[src/rtl/mult_parity_pipe.sv]
// Pipelined multiplier with even-parity checking on both operands, credit-based req/ack
// admission, a first-word fall-through result queue and a saturating parity-error counter.
module mult_parity_pipe #(
  parameter int unsigned DATA_W     = 16,
  parameter int unsigned LATENCY    = 3,
  parameter int unsigned FIFO_DEPTH = 4
) (
  input  logic                  clock,
  input  logic                  reset,
  input  logic [DATA_W-1:0]     arg_a,
  input  logic                  arg_a_parity,
  input  logic [DATA_W-1:0]     arg_b,
  input  logic                  arg_b_parity,
  input  logic                  mode_signed,
  input  logic                  req,
  output logic                  ack,
  output logic [2*DATA_W-1:0]   result,
  output logic                  result_parity,
  output logic                  result_rdy,
  input  logic                  result_taken,
  output logic                  arg_parity_error,
  output logic [15:0]           err_count
);

  localparam int unsigned RES_W = 2 * DATA_W;
  localparam int unsigned ENT_W = RES_W + 2;
  localparam int unsigned CNT_W = $clog2(FIFO_DEPTH + 1);

  logic [CNT_W-1:0]         outstanding;
  logic signed [DATA_W:0]   a_ext;
  logic signed [DATA_W:0]   b_ext;
  logic [RES_W-1:0]         prod;
  logic                     in_err;
  logic [ENT_W-1:0]         in_ent;

  logic [LATENCY-1:0]       p_vld;
  logic [ENT_W-1:0]         p_ent [LATENCY];

  logic [FIFO_DEPTH-1:0]    q_vld;
  logic [ENT_W-1:0]         q_ent [FIFO_DEPTH];
  logic [FIFO_DEPTH-1:0]    q_vld_nxt;
  logic [ENT_W-1:0]         q_ent_nxt [FIFO_DEPTH];
  logic [CNT_W-1:0]         q_cnt;
  logic [CNT_W-1:0]         wr_pos;
  logic                     pop_c;
  logic                     wr_c;

  // Credit covers both pipeline and queue, so the queue can never overflow.
  assign ack = req && !reset && (outstanding < CNT_W'(FIFO_DEPTH));

  // One extra bit per operand lets a single signed multiply serve both modes.
  assign a_ext  = {mode_signed & arg_a[DATA_W-1], arg_a};
  assign b_ext  = {mode_signed & arg_b[DATA_W-1], arg_b};
  assign prod   = RES_W'(a_ext) * RES_W'(b_ext);
  assign in_err = (arg_a_parity != ^arg_a) || (arg_b_parity != ^arg_b);
  assign in_ent = in_err ? {1'b1, {(RES_W + 1){1'b0}}} : {1'b0, ^prod, prod};

  // Result pipeline
  always_ff @(posedge clock or posedge reset) begin
    if (reset) begin
      p_vld <= '0;
      for (int i = 0; i < LATENCY; i++) p_ent[i] <= '0;
    end else begin
      p_vld[0] <= ack;
      p_ent[0] <= in_ent;
      for (int i = 1; i < LATENCY; i++) begin
        p_vld[i] <= p_vld[i-1];
        p_ent[i] <= p_ent[i-1];
      end
    end
  end

  assign pop_c = q_vld[0] && result_taken;
  assign wr_c  = p_vld[LATENCY-1];

  always_comb begin
    q_cnt = '0;
    for (int i = 0; i < FIFO_DEPTH; i++) q_cnt = q_cnt + CNT_W'(q_vld[i]);
  end

  assign wr_pos = pop_c ? q_cnt - CNT_W'(1) : q_cnt;

  // Shift-register queue: entry 0 is the head; vacated slots are zeroed so an empty head reads 0.
  always_comb begin
    q_vld_nxt = q_vld;
    q_ent_nxt = q_ent;
    if (pop_c) begin
      for (int i = 0; i < FIFO_DEPTH - 1; i++) begin
        q_vld_nxt[i] = q_vld[i+1];
        q_ent_nxt[i] = q_ent[i+1];
      end
      q_vld_nxt[FIFO_DEPTH-1] = 1'b0;
      q_ent_nxt[FIFO_DEPTH-1] = '0;
    end
    if (wr_c) begin
      for (int i = 0; i < FIFO_DEPTH; i++) begin
        if (CNT_W'(i) == wr_pos) begin
          q_vld_nxt[i] = 1'b1;
          q_ent_nxt[i] = p_ent[LATENCY-1];
        end
      end
    end
  end

  always_ff @(posedge clock or posedge reset) begin
    if (reset) begin
      q_vld       <= '0;
      for (int i = 0; i < FIFO_DEPTH; i++) q_ent[i] <= '0;
      outstanding <= '0;
      err_count   <= '0;
    end else begin
      q_vld       <= q_vld_nxt;
      q_ent       <= q_ent_nxt;
      outstanding <= outstanding + CNT_W'(ack) - CNT_W'(pop_c);
      if (ack && in_err && (err_count != 16'hFFFF)) err_count <= err_count + 16'd1;
    end
  end

  assign result_rdy       = q_vld[0];
  assign result           = q_ent[0][RES_W-1:0];
  assign result_parity    = q_ent[0][RES_W];
  assign arg_parity_error = q_ent[0][RES_W+1];

endmodule
[config.mk]
export PLATFORM = asap7
export DESIGN_NAME = mult_parity_pipe
export DESIGN_NICKNAME = d
export VERILOG_FILES = /design/src/rtl/mult_parity_pipe.sv
export SDC_FILE = /design/constraint.sdc
export NUM_CORES = 1
export LEC_CHECK = 0
export ABC_AREA = 0
export BUFFER_PORTS_ARGS = -buffer_cell BUFx2_ASAP7_75t_R
export CORE_MARGIN = 1
export CORE_UTILIZATION = 45
export CORNER = BC
export DETAILED_ROUTE_END_ITERATION = 10
export PLACE_DENSITY = 0.71
export SLEW_MARGIN = 10
export SYNTH_ARGS = -nofsm -noshare
export SYNTH_HDL_FRONTEND = slang
export SYNTH_SLANG_ARGS = --single-unit
[constraint.sdc]
# times in ps, capacitances in fF
create_clock -name clock -period 2670 [get_ports clock]
set_input_delay 400.5 -clock clock [delete_from_list [all_inputs] [get_ports clock]]
set_output_delay 400.5 -clock clock [all_outputs]
set_load 10 [all_outputs]
==> impl_results.md, run 1 <==
* CTS tree: built
* DRT Wirelength at 6.05 mm
* Ys Warns at 1
* Hold Path Class: reg2reg
* Num CTS Buffers at 14
* CTS root buf: BUFx8
* Starting Density at 0.455
* H-tree Lvls at 1
* Critical Path Source: mode_signed
* CP required at 2717 ps
* Vias at 20800
* Measured slew at the worst slew-check pin at 241 ps
* DRC violations left at 0
* Die ar. at 855 µm²
* WHS Path Cells at 1
* Die height at around 29 µm
* Maximum buffer depth of the clock tree at 3
* Status: finished, final reports clean
* Hold-fix buffers, CTS at 0
* Worst-case reg-to-reg path depth at 12
* Worst r2r dst: err_count[14]$_DFFE_PP0P_
* Post-DP HPWL at between 4 and 5 mm
* CTS clock-pin slew for the worst setup and hold paths at between 15 and 20 ps
* Share of cells above drive strength 1 at 0.299
* Total gr overflow at 0
* Synth cell count leaders: 565 x INVx1, 267 x AND2x2, 264 x DFFASRHQNx1
* Synthesis-stage register bit count at about 260
* Core region area at 733 µm²
* Io pins at 91
* Area Growth Syn to Fin at 5.76%
* Count leader, synth: INVx1
* Area leader, netlist: DFFASRHQNx1
* CP Capture Type: register
* R2r setup slk at 2318 ps
* Post-Syn Instances at 2603
* CP max-delay cell: FAx1
* Slew headroom at 0.246
* Startpoint Class: primary input
* Port Buffers at 90
* Clk_skew at 5.48 ps
* First-pass GRT wire length at 10.1 mm
* Worst-Skew Late Latency at 63 ps
* Max_cap viols at 0
* Synth Area per Inst at roughly 0.13 µm²
* Critical path class: in2reg
* GRT Overall Usage at 0.0871
* WHS Endpoint: p_ent[0]$_DFF_PP0_
* PostCTS Resize Cnt at 0
* TNS Setup at 0 ps
* Slowest stage delay, CP at 122 ps
* Cell Area, Placed at 347 µm²
* Final Instance Area at 353 µm²
* Final Hold Fails at 0
* Worst-path maximum fanout at 27
* Vias in the first global route at 20100
* TritonCTS Sinks at 264
* Die width at ~29 µm
* Routed len/inst at a little under 2 µm
* Pre-Repair DR Iteration Count at 4
* Final ANT Viol Nets at 0
* Yosys cell types at 43
* Setup Buffers After CTS at 0
* Crit path time final at 1148 ps
* N_diodes at 0
* Mapped cell area at about 330 µm²
* Hold path start: p_ent[34]$_DFF_PP0_
* Slew Limit Fails at 0
* Vias per inst at 6.78
* FFs w/ async S/R, synth at 1.00
* Synth top area cells: DFFASRHQNx1 30%, FAx1 14%, XNOR2x2 7.9%
* Starting DRC count in detailed routing at 533
* Largest net degree at the start of global routing at 85
* Placer Congestion at 0.632
* FMAX at 871 MHz
* RSZ-0062 raised after global routing: false
* Crit path DAT at approximately 1200 ps
* Worst r2r src: err_count[3]$_DFFE_PP0P_
* Endpoints failing setup at 0
* Top FF cell, synth: DFFASRHQNx1
* Nets at 3078
* Period utilization at 0.430
* Synth top area share at 0.300
* Register area share after synthesis at 0.300
* Critical Path, Cell by Cell: BUFx2 -> AND2x2 -> NAND2x1 -> FAx1 -> INVx1 -> FAx1 -> INVx1 -> FAx1 -> FAx1 -> FAx1 -> INVx1 -> FAx1 -> XNOR2x2 -> XNOR2x2 -> XNOR2x2 -> XNOR2x2 -> XNOR2x2 -> XNOR2x2 -> XNOR2x1 -> XNOR2x1 -> XNOR2x1 -> XNOR2x1 -> AND2x4
* # rows at 100
[layer usage]
layer  track usage  wire (µm)  vias to the layer above  part of all wire
M1               -          -                     7447                 -
M4          0.0160        605                       91              0.10
M5          0.0113        104                        0             0.017
M2           0.211       2190                    12000              0.36
M3           0.185       3160                     1241              0.52
M7               0          0                        -                 0
M6               0          0                        0                 0
[cells in the final DEF (no fill, tap or decap), types with 5 or more instances in the layout]
| cell | n |
|---|---|
| AND2x2 | 267 |
| AND3x1 | 103 |
| AND4x1 | 6 |
| AO21x1 | 136 |
| AO32x1 | 5 |
| AOI211x1 | 36 |
| AOI21x1 | 5 |
| BUFx16f | 12 |
| BUFx2 | 91 |
| BUFx3 | 10 |
| BUFx8 | 8 |
| DFFASRHQNx1 | 264 |
| FAx1 | 235 |
| INVx1 | 564 |
| MAJx2 | 53 |
| NAND2x1 | 156 |
| NOR2x1 | 53 |
| NOR3x1 | 5 |
| OA211x2 | 28 |
| OA21x2 | 99 |
| OAI21x1 | 45 |
| OR2x2 | 38 |
| OR3x1 | 50 |
| OR4x1 | 9 |
| TIEHIx1 | 264 |
| XNOR2x1 | 19 |
| XNOR2x2 | 165 |
| XOR2x2 | 47 |
[worst max-delay path by stage]
stage | endpoint | slack, ps
2_1_floorplan | ack | 1210
3_3_place_gp | p_ent[100]$_DFF_PP0_ | 1473
3_5_place_dp | p_ent[100]$_DFF_PP0_ | 1459
4_1_cts | p_ent[100]$_DFF_PP0_ | 1523
5_1_grt | p_ent[100]$_DFF_PP0_ | 1496
6_report | p_ent[100]$_DFF_PP0_ | 1522
[cell families after synthesis]
group           count (synthesis)  share of synthesized area
compound gates                370                      0.122
xor+xnor                      232                      0.112
fa+ha+maj                     288                      0.165
buf+inv                       746                      0.114
flops                         264                      0.300
other cells                     1                   0.000131
simple gates                  702                      0.187
[stage by stage]
stage	util	hold WS, ps	worst slack [ps]	std cells
after floorplan	-	30.8	1210	2866
after global placement	0.473	31.0	1473	3038
after detailed placement	0.474	31.1	1459	3039
after CTS	0.481	27.0	1523	3062
after global routing	0.481	28.1	1496	3062
final	0.481	26.7	1522	3062
[registers in the layout (all words and copies together) (netlist names)]
register	cells
q_ent	102
outstanding	3
p_ent	102
arg_parity_error	1
err_count	16
result_parity	1
q_vld	4
p_vld	3
result	32
[critical path: cells and delay by family]
family	cells	cell delay, ps
XOR/XNOR	10	217
buffers and inverters	4	107
AND/OR/NAND/NOR	3	80
adder cells (fa/ha/maj)	6	378
[cell type report]
cell class / count / area [µm²]
tie: 264 / 11.5
multi-input combinational: 1592 / 196
timing repair buffer: 102 / 7.84
clock buffer: 23 / 5.79
fill: 3691 / 380
tap: 251 / 7.32
inverter: 566 / 24.8
sequential: 264 / 100
Power of run 1 is not shown: default switching activity piles up to over one toggle a cycle in this logic, so the estimate is an artifact.
==> inputs of run 2 (changes only) <==
--- a/config.mk
+++ b/config.mk
@@ -11,7 +11,7 @@
 export CORE_UTILIZATION = 45
 export CORNER = BC
 export DETAILED_ROUTE_END_ITERATION = 10
-export PLACE_DENSITY = 0.71
+export PLACE_DENSITY = 0.74
 export SLEW_MARGIN = 10
 export SYNTH_ARGS = -nofsm -noshare
 export SYNTH_HDL_FRONTEND = slang
==> constraint.sdc (replaced) <==
# times in ps, capacitances in fF
create_clock -name clock -period 929 [get_ports clock]
set_input_delay 139.35 -clock clock [delete_from_list [all_inputs] [get_ports clock]]
set_output_delay 139.35 -clock clock [all_outputs]
set_load 10 [all_outputs]
==> run 2 against run 1 <==
First-iteration DRC count grew 21%. Clock skew up 3.9 ps. Highest routed layer is now M6. Worst hold slack worse by 1.6 ps. Worst setup slack got worse by 1400 ps. Die area unchanged. Non-clock buffer count grew 19.
==> impl_results.md, run 2 (same netlist as run 1, synthesis figures left out) <==
* Vias at 20700 (was 20800)
* CP required at 975 ps (was 2717 ps)
* First-pass GRT wire length at 9.83 mm (was 10.1 mm)
* CTS clock-pin slew for the worst setup and hold paths at 17 ps (was 15 ps)
* Clk_skew at 9.42 ps (was 5.48 ps)
* Vias in the first global route at 19300 (was 20100)
* Setup Buffers After CTS at 0 (unchanged)
* CTS tree: built (unchanged)
* Die width at 29.2 µm (unchanged)
* Slowest stage delay, CP at 122 ps (about the same)
* Hold Path Class: reg2reg (unchanged)
* Critical path class: in2reg (unchanged)
* DRC violations left at 0 (unchanged)
* Die ar. at 855 µm² (unchanged)
* Placer Congestion at 0.584 (was 0.632)
* Most frequent cells in the layout: 564 x INVx1, 267 x AND2x2, 264 x DFFASRHQNx1, 264 x TIEHIx1, 235 x FAx1 (unchanged)
* FMAX at 1170 MHz
* Status: finished, final reports clean (unchanged)
* # rows at 100 (unchanged)
* Top Family by Delay on Critical Path: adder cells (unchanged)
* Worst-path maximum fanout at 16 (was 27)
* Crit path DAT at 904 ps (was 1196 ps)
* TNS Setup at 0 ps (unchanged)
* Starting DRC count in detailed routing at 643 (was 533)
* Hold-fix buffers, CTS at 0 (unchanged)
* GRT Overall Usage at 0.0850 (was 0.0871)
* Period utilization at 0.923
* Vias per inst at 6.71 (was 6.78)
* RSZ-0062 raised after global routing: false (unchanged)
* Total gr overflow at 0 (unchanged)
* Core region area at 733 µm² (unchanged)
* Area Growth Syn to Fin at 6.24% (was 5.76%)
* Routed len/inst at 1.94 µm (was 1.98 µm)
* CP Capture Type: register (unchanged)
* CP max-delay cell: FAx1 (unchanged)
* DRT Wirelength at 5.97 mm (was 6.05 mm)
* Starting Density at 0.455 (unchanged)
* Nets at 3097 (was 3078)
* Most common cell after layout, fill and taps aside: INVx1 (unchanged)
* Max_cap viols at 0 (unchanged)
* M4 WL post-DR at 653 µm (was 605 µm)
* Highest Signal Layer: M6 (was M5)
* Die height at 29.2 µm (unchanged)
* M2 WL at 2.26 mm (was 2.19 mm)
* Routed wl M3 at 2.95 mm (was 3.16 mm)
* Slew Limit Fails at 0 (unchanged)
* Port Buffers at 90 (unchanged)
* Worst-Skew Late Latency at 66 ps (was 63 ps)
* Post-DP HPWL at 4.50 mm (was 4.53 mm)
* Final ANT Viol Nets at 0 (unchanged)
* Pre-Repair DR Iteration Count at 4 (unchanged)
* Worst path bufs/invs at 4 (unchanged)
* N_diodes at 0 (unchanged)
* H-tree Lvls at 1 (unchanged)
* Slew headroom at 0.206 (was 0.246)
* Num CTS Buffers at 14 (unchanged)
* Largest net degree at the start of global routing at 114 (was 85)
* TritonCTS Sinks at 264 (unchanged)
* Critical Path, Cell by Cell: BUFx2 -> AND2x2 -> NAND2x1 -> FAx1 -> INVx1 -> FAx1 -> INVx1 -> FAx1 -> FAx1 -> FAx1 -> INVx1 -> FAx1 -> XNOR2x2 -> XNOR2x2 -> XNOR2x2 -> XNOR2x2 -> XNOR2x2 -> XNOR2x2 -> XNOR2x1 -> XNOR2x1 -> XNOR2x1 -> XNOR2x1 -> AND2x4 (unchanged)
* Final Hold Fails at 0 (unchanged)
* PostCTS Resize Cnt at 0 (unchanged)
* Io pins at 91 (unchanged)
* Share of cells above drive strength 1 at 0.304 (was 0.299)
* Measured slew at the worst slew-check pin at 254 ps (was 241 ps)
* CTS root buf: BUFx8 (unchanged)
* Endpoints failing setup at 0 (unchanged)
* Crit path time final at around 860 ps
* Maximum buffer depth of the clock tree at 3 (unchanged)
* Startpoint Class: primary input (unchanged)
run 2: layout make-up:
class                   count  area [µm²]
tie cells                 264        11.5
flip-flops and latches    264         100
inverters                 566        24.8
clock inverters             5       0.437
multi-input cells        1592         196
repair buffers            121        9.74
clock buffers              19        5.03
fillers                  3662         379
well taps                 251        7.32
run 2: routing by layer:
metal  up-vias  track usage
M7           -            0
M6           0            0
M5           2       0.0106
M4         104       0.0182
M3        1240        0.171
M2       11900        0.217
M1        7481            -
run 2: worst register-to-register path: stages, from the launching register on:
cell and delay (ps):
DFFASRHQNx1 53, OR5x1 39, OR5x1 33, OR4x1 31, NOR2x1 9, OR3x1 22, OR2x2 22, OR3x1 21
OR3x1 24, OR3x1 24, OR3x1 21, OR2x2 16, XNOR2x2 20
run 2: through the flow:
step / worst slack [ps] / std cells / util / area, µm² / hold WS, ps
after floorplan: 32.7 / 2866 / - / 345 / 30.8
after global placement: 13.6 / 3056 / 0.475 / 349 / 30.9
after detailed placement: 8.54 / 3057 / 0.476 / 349 / 31.1
after CTS: 72.1 / 3081 / 0.483 / 354 / 26.5
after global routing: 54.0 / 3082 / 0.484 / 355 / 26.1
final: 71.7 / 3082 / 0.484 / 355 / 25.0
run 2: final timing paths:
kind                                           from                        end  slack, ps  depth (start not counted)
max                                       arg_a[15]       p_ent[100]$_DFF_PP0_         72                         23
min                             p_ent[45]$_DFF_PP0_        p_ent[11]$_DFF_PP0_         25                          1
max reg2reg                err_count[3]$_DFFE_PP0P_  err_count[14]$_DFFE_PP0P_        580                         12
min reg2reg                     p_ent[45]$_DFF_PP0_        p_ent[11]$_DFF_PP0_         25                          1
max in group asynchronous                     reset        p_ent[43]$_DFF_PP0_        707                          4
min in group asynchronous                     reset        p_ent[57]$_DFF_PP0_         89                          2
Power of run 2 is left out for the same reason.
==> inputs of run 3 (changes only) <==
--- a/config.mk
+++ b/config.mk
@@ -7,11 +7,13 @@
 export LEC_CHECK = 0
 export ABC_AREA = 0
 export BUFFER_PORTS_ARGS = -buffer_cell BUFx2_ASAP7_75t_R
+export CORE_ASPECT_RATIO = 1.5
 export CORE_MARGIN = 1
 export CORE_UTILIZATION = 45
 export CORNER = BC
 export DETAILED_ROUTE_END_ITERATION = 10
 export PLACE_DENSITY = 0.74
+export SKIP_CTS_REPAIR_TIMING = 1
 export SLEW_MARGIN = 10
 export SYNTH_ARGS = -nofsm -noshare
 export SYNTH_HDL_FRONTEND = slang
==> run 3 against run 2 <==
The flow now finishes with violations (slew limit). Worst setup slack worse by 14 ps. First-iteration DRC count fell by 7.5%. Count of clock-buffer cells in the layout increased by 1. Global-route usage decreased by 0.35 points. Via count down 3.4%. Highest routed layer is now M5. Critical endpoint unchanged. Maximum frequency shrank 1.6%. Cell count is 0.23% lower. Register-to-register slack worse by 37 ps. Utilization shrank 0.38 points.
==> impl_results.md, run 3 (same netlist as run 1, synthesis figures left out) <==
* Status: finished with violations (was finished, final reports clean)
* Failing checks: slew limit
* Worst-Skew Late Latency at 62 ps (was 66 ps)
* CTS tree: built (unchanged)
* Slowest stage delay, CP at 123 ps (was 122 ps)
* DRC violations left at 0 (unchanged)
* Die width at 24.2 µm (was 29.2 µm)
* Placer Congestion at 0.565 (was 0.584)
* Worst-case reg-to-reg path depth at 6 (was 12)
* Hold path start: p_ent[38]$_DFF_PP0_ (was p_ent[45]$_DFF_PP0_)
* Largest net degree at the start of global routing at 126 (was 114)
* Total gr overflow at 0 (unchanged)
* Max_cap viols at 0 (unchanged)
* Num CTS Buffers at 13 (was 14)
* Slew Limit Fails at 25 (was 0)
* Critical path class: in2reg (unchanged)
* First-pass GRT wire length at 9.42 mm (was 9.83 mm)
* CTS root buf: BUFx8 (unchanged)
* R2r setup slk at 543 ps (was 580 ps)
* TNS Setup at 0 ps (unchanged)
* Share of cells above drive strength 1 at 0.303 (was 0.304)
* Final ANT Viol Nets at 0 (unchanged)
* WHS Path Cells at 1 (unchanged)
* Port Buffers at 90 (unchanged)
* Most common cell after layout, fill and taps aside: INVx1 (unchanged)
* Worst-path maximum fanout at 14 (was 16)
* TritonCTS Sinks at 264 (unchanged)
* # rows at 123 (was 100)
* Dpl ws at 0.500 ps (was 8.54 ps)
* Critical Path Source: mode_signed (was arg_a[15])
* Die ar. at 857 µm² (was 855 µm²)
* WHS Endpoint: p_ent[4]$_DFF_PP0_ (was p_ent[11]$_DFF_PP0_)
* GRT Overall Usage at 0.0815 (was 0.0850)
* Area Growth Syn to Fin at 5.94% (was 6.24%)
* Core region area at 737 µm² (was 733 µm²)
* Pre-Repair DR Iteration Count at 4 (unchanged)
* Startpoint Class: primary input (unchanged)
* Worst r2r src: q_vld[0]$_DFF_PP0_ (was err_count[3]$_DFFE_PP0P_)
* Post-DP HPWL at 4.48 mm (was 4.50 mm)
* Slew headroom at -0.0469 (was 0.206)
* Crit path DAT at 916 ps (was 904 ps)
* Nets at 3097 (unchanged)
* DRT Wirelength at 5.65 mm (was 5.97 mm)
* Maximum buffer depth of the clock tree at 3 (unchanged)
* Measured slew at the worst slew-check pin at 335 ps (was 254 ps)
* Period utilization at 0.938 (was 0.923)
* Final Hold Fails at 0 (unchanged)
* Most frequent cells in the layout: 564 x INVx1, 267 x AND2x2, 264 x DFFASRHQNx1, 264 x TIEHIx1, 235 x FAx1 (unchanged)
* CP required at 973 ps (was 975 ps)
* Starting DRC count in detailed routing at 595 (was 643)
* CP max-delay cell: FAx1 (unchanged)
* Vias per inst at 6.49 (was 6.71)
* CTS clock-pin slew for the worst setup and hold paths at 20 ps (was 17 ps)
* Die height at 35.4 µm (was 29.2 µm)
* Vias in the first global route at 19300 (about the same)
* H-tree Lvls at 1 (unchanged)
* Fin worst setup slack at 57.5 ps (was 71.7 ps)
* Vias at 20000 (was 20700)
* Hold Path Class: reg2reg (unchanged)
* Critical Path, Cell by Cell: BUFx2 -> AND2x2 -> NAND2x1 -> FAx1 -> INVx1 -> FAx1 -> INVx1 -> FAx1 -> FAx1 -> FAx1 -> INVx1 -> FAx1 -> XNOR2x2 -> XNOR2x2 -> XNOR2x2 -> XNOR2x2 -> XNOR2x2 -> XNOR2x2 -> XNOR2x1 -> XNOR2x1 -> XNOR2x1 -> XNOR2x1 -> AND2x4 (unchanged)
* Starting Density at 0.453 (was 0.455)
* FMAX at 1150 MHz (was 1170 MHz)
* Worst r2r dst: q_ent[59]$_DFF_PP0_ (was err_count[14]$_DFFE_PP0P_)
* CP Capture Type: register (unchanged)
* Io pins at 91 (unchanged)
* Routed len/inst at 1.84 µm (was 1.94 µm)
* Endpoints failing setup at 0 (unchanged)
* RSZ-0062 raised after global routing: false (unchanged)
* N_diodes at 0 (unchanged)
* Crit path time final at 871 ps (was 857 ps)
* Clk_skew at 5.17 ps (was 9.42 ps)
## run 3: how the worst max path moves through the flow
stage | cells past startpoint | to
after global placement | 23 | p_ent[100]$_DFF_PP0_
after CTS | 23 | p_ent[100]$_DFF_PP0_
after floorplan | 29 | p_ent[100]$_DFF_PP0_
after detailed placement | 23 | p_ent[100]$_DFF_PP0_
after global routing | 23 | p_ent[100]$_DFF_PP0_
final | 23 | p_ent[100]$_DFF_PP0_
## run 3: area by class of cell
cell class | count | area, µm²
tie cells | 264 | 11.5
multi-input cells | 1592 | 196
fillers | 3733 | 383
inverters | 566 | 24.8
clock inverters | 1 | 0.0875
repair buffers | 122 | 9.65
flip-flops and latches | 264 | 100
clock buffers | 20 | 4.61
well taps | 246 | 7.17
## run 3: routing by layer
layer,share of wire,track usage,wire (µm),vias to the layer above
M3,0.56,0.188,3180,884
M1,-,-,-,7476
M5,0.029,0.0168,165,0
M7,0,0,0,-
M6,0,0,0,0
M2,0.34,0.180,1910,11500
M4,0.071,0.00795,402,79
## run 3: critical path, delay by kind of cell
| kind | cells | cell delay [ps] |
|---|---|---|
| adder cells (fa/ha/maj) | 6 | 377 |
| buffers and inverters | 4 | 93 |
| XOR/XNOR | 10 | 216 |
| AND/OR/NAND/NOR | 3 | 76 |
## run 3: stage by stage
| step | instance area [µm²] | hold WS [ps] | util | std cells |
|---|---|---|---|---|
| after floorplan | 345 | 30.8 | - | 2866 |
| after global placement | 349 | 31.0 | 0.473 | 3053 |
| after detailed placement | 349 | 31.1 | 0.474 | 3054 |
| after CTS | 354 | 28.5 | 0.480 | 3075 |
| after global routing | 354 | 28.8 | 0.480 | 3075 |
| final | 354 | 26.1 | 0.480 | 3075 |
Power of run 3 is left out for the same reason.
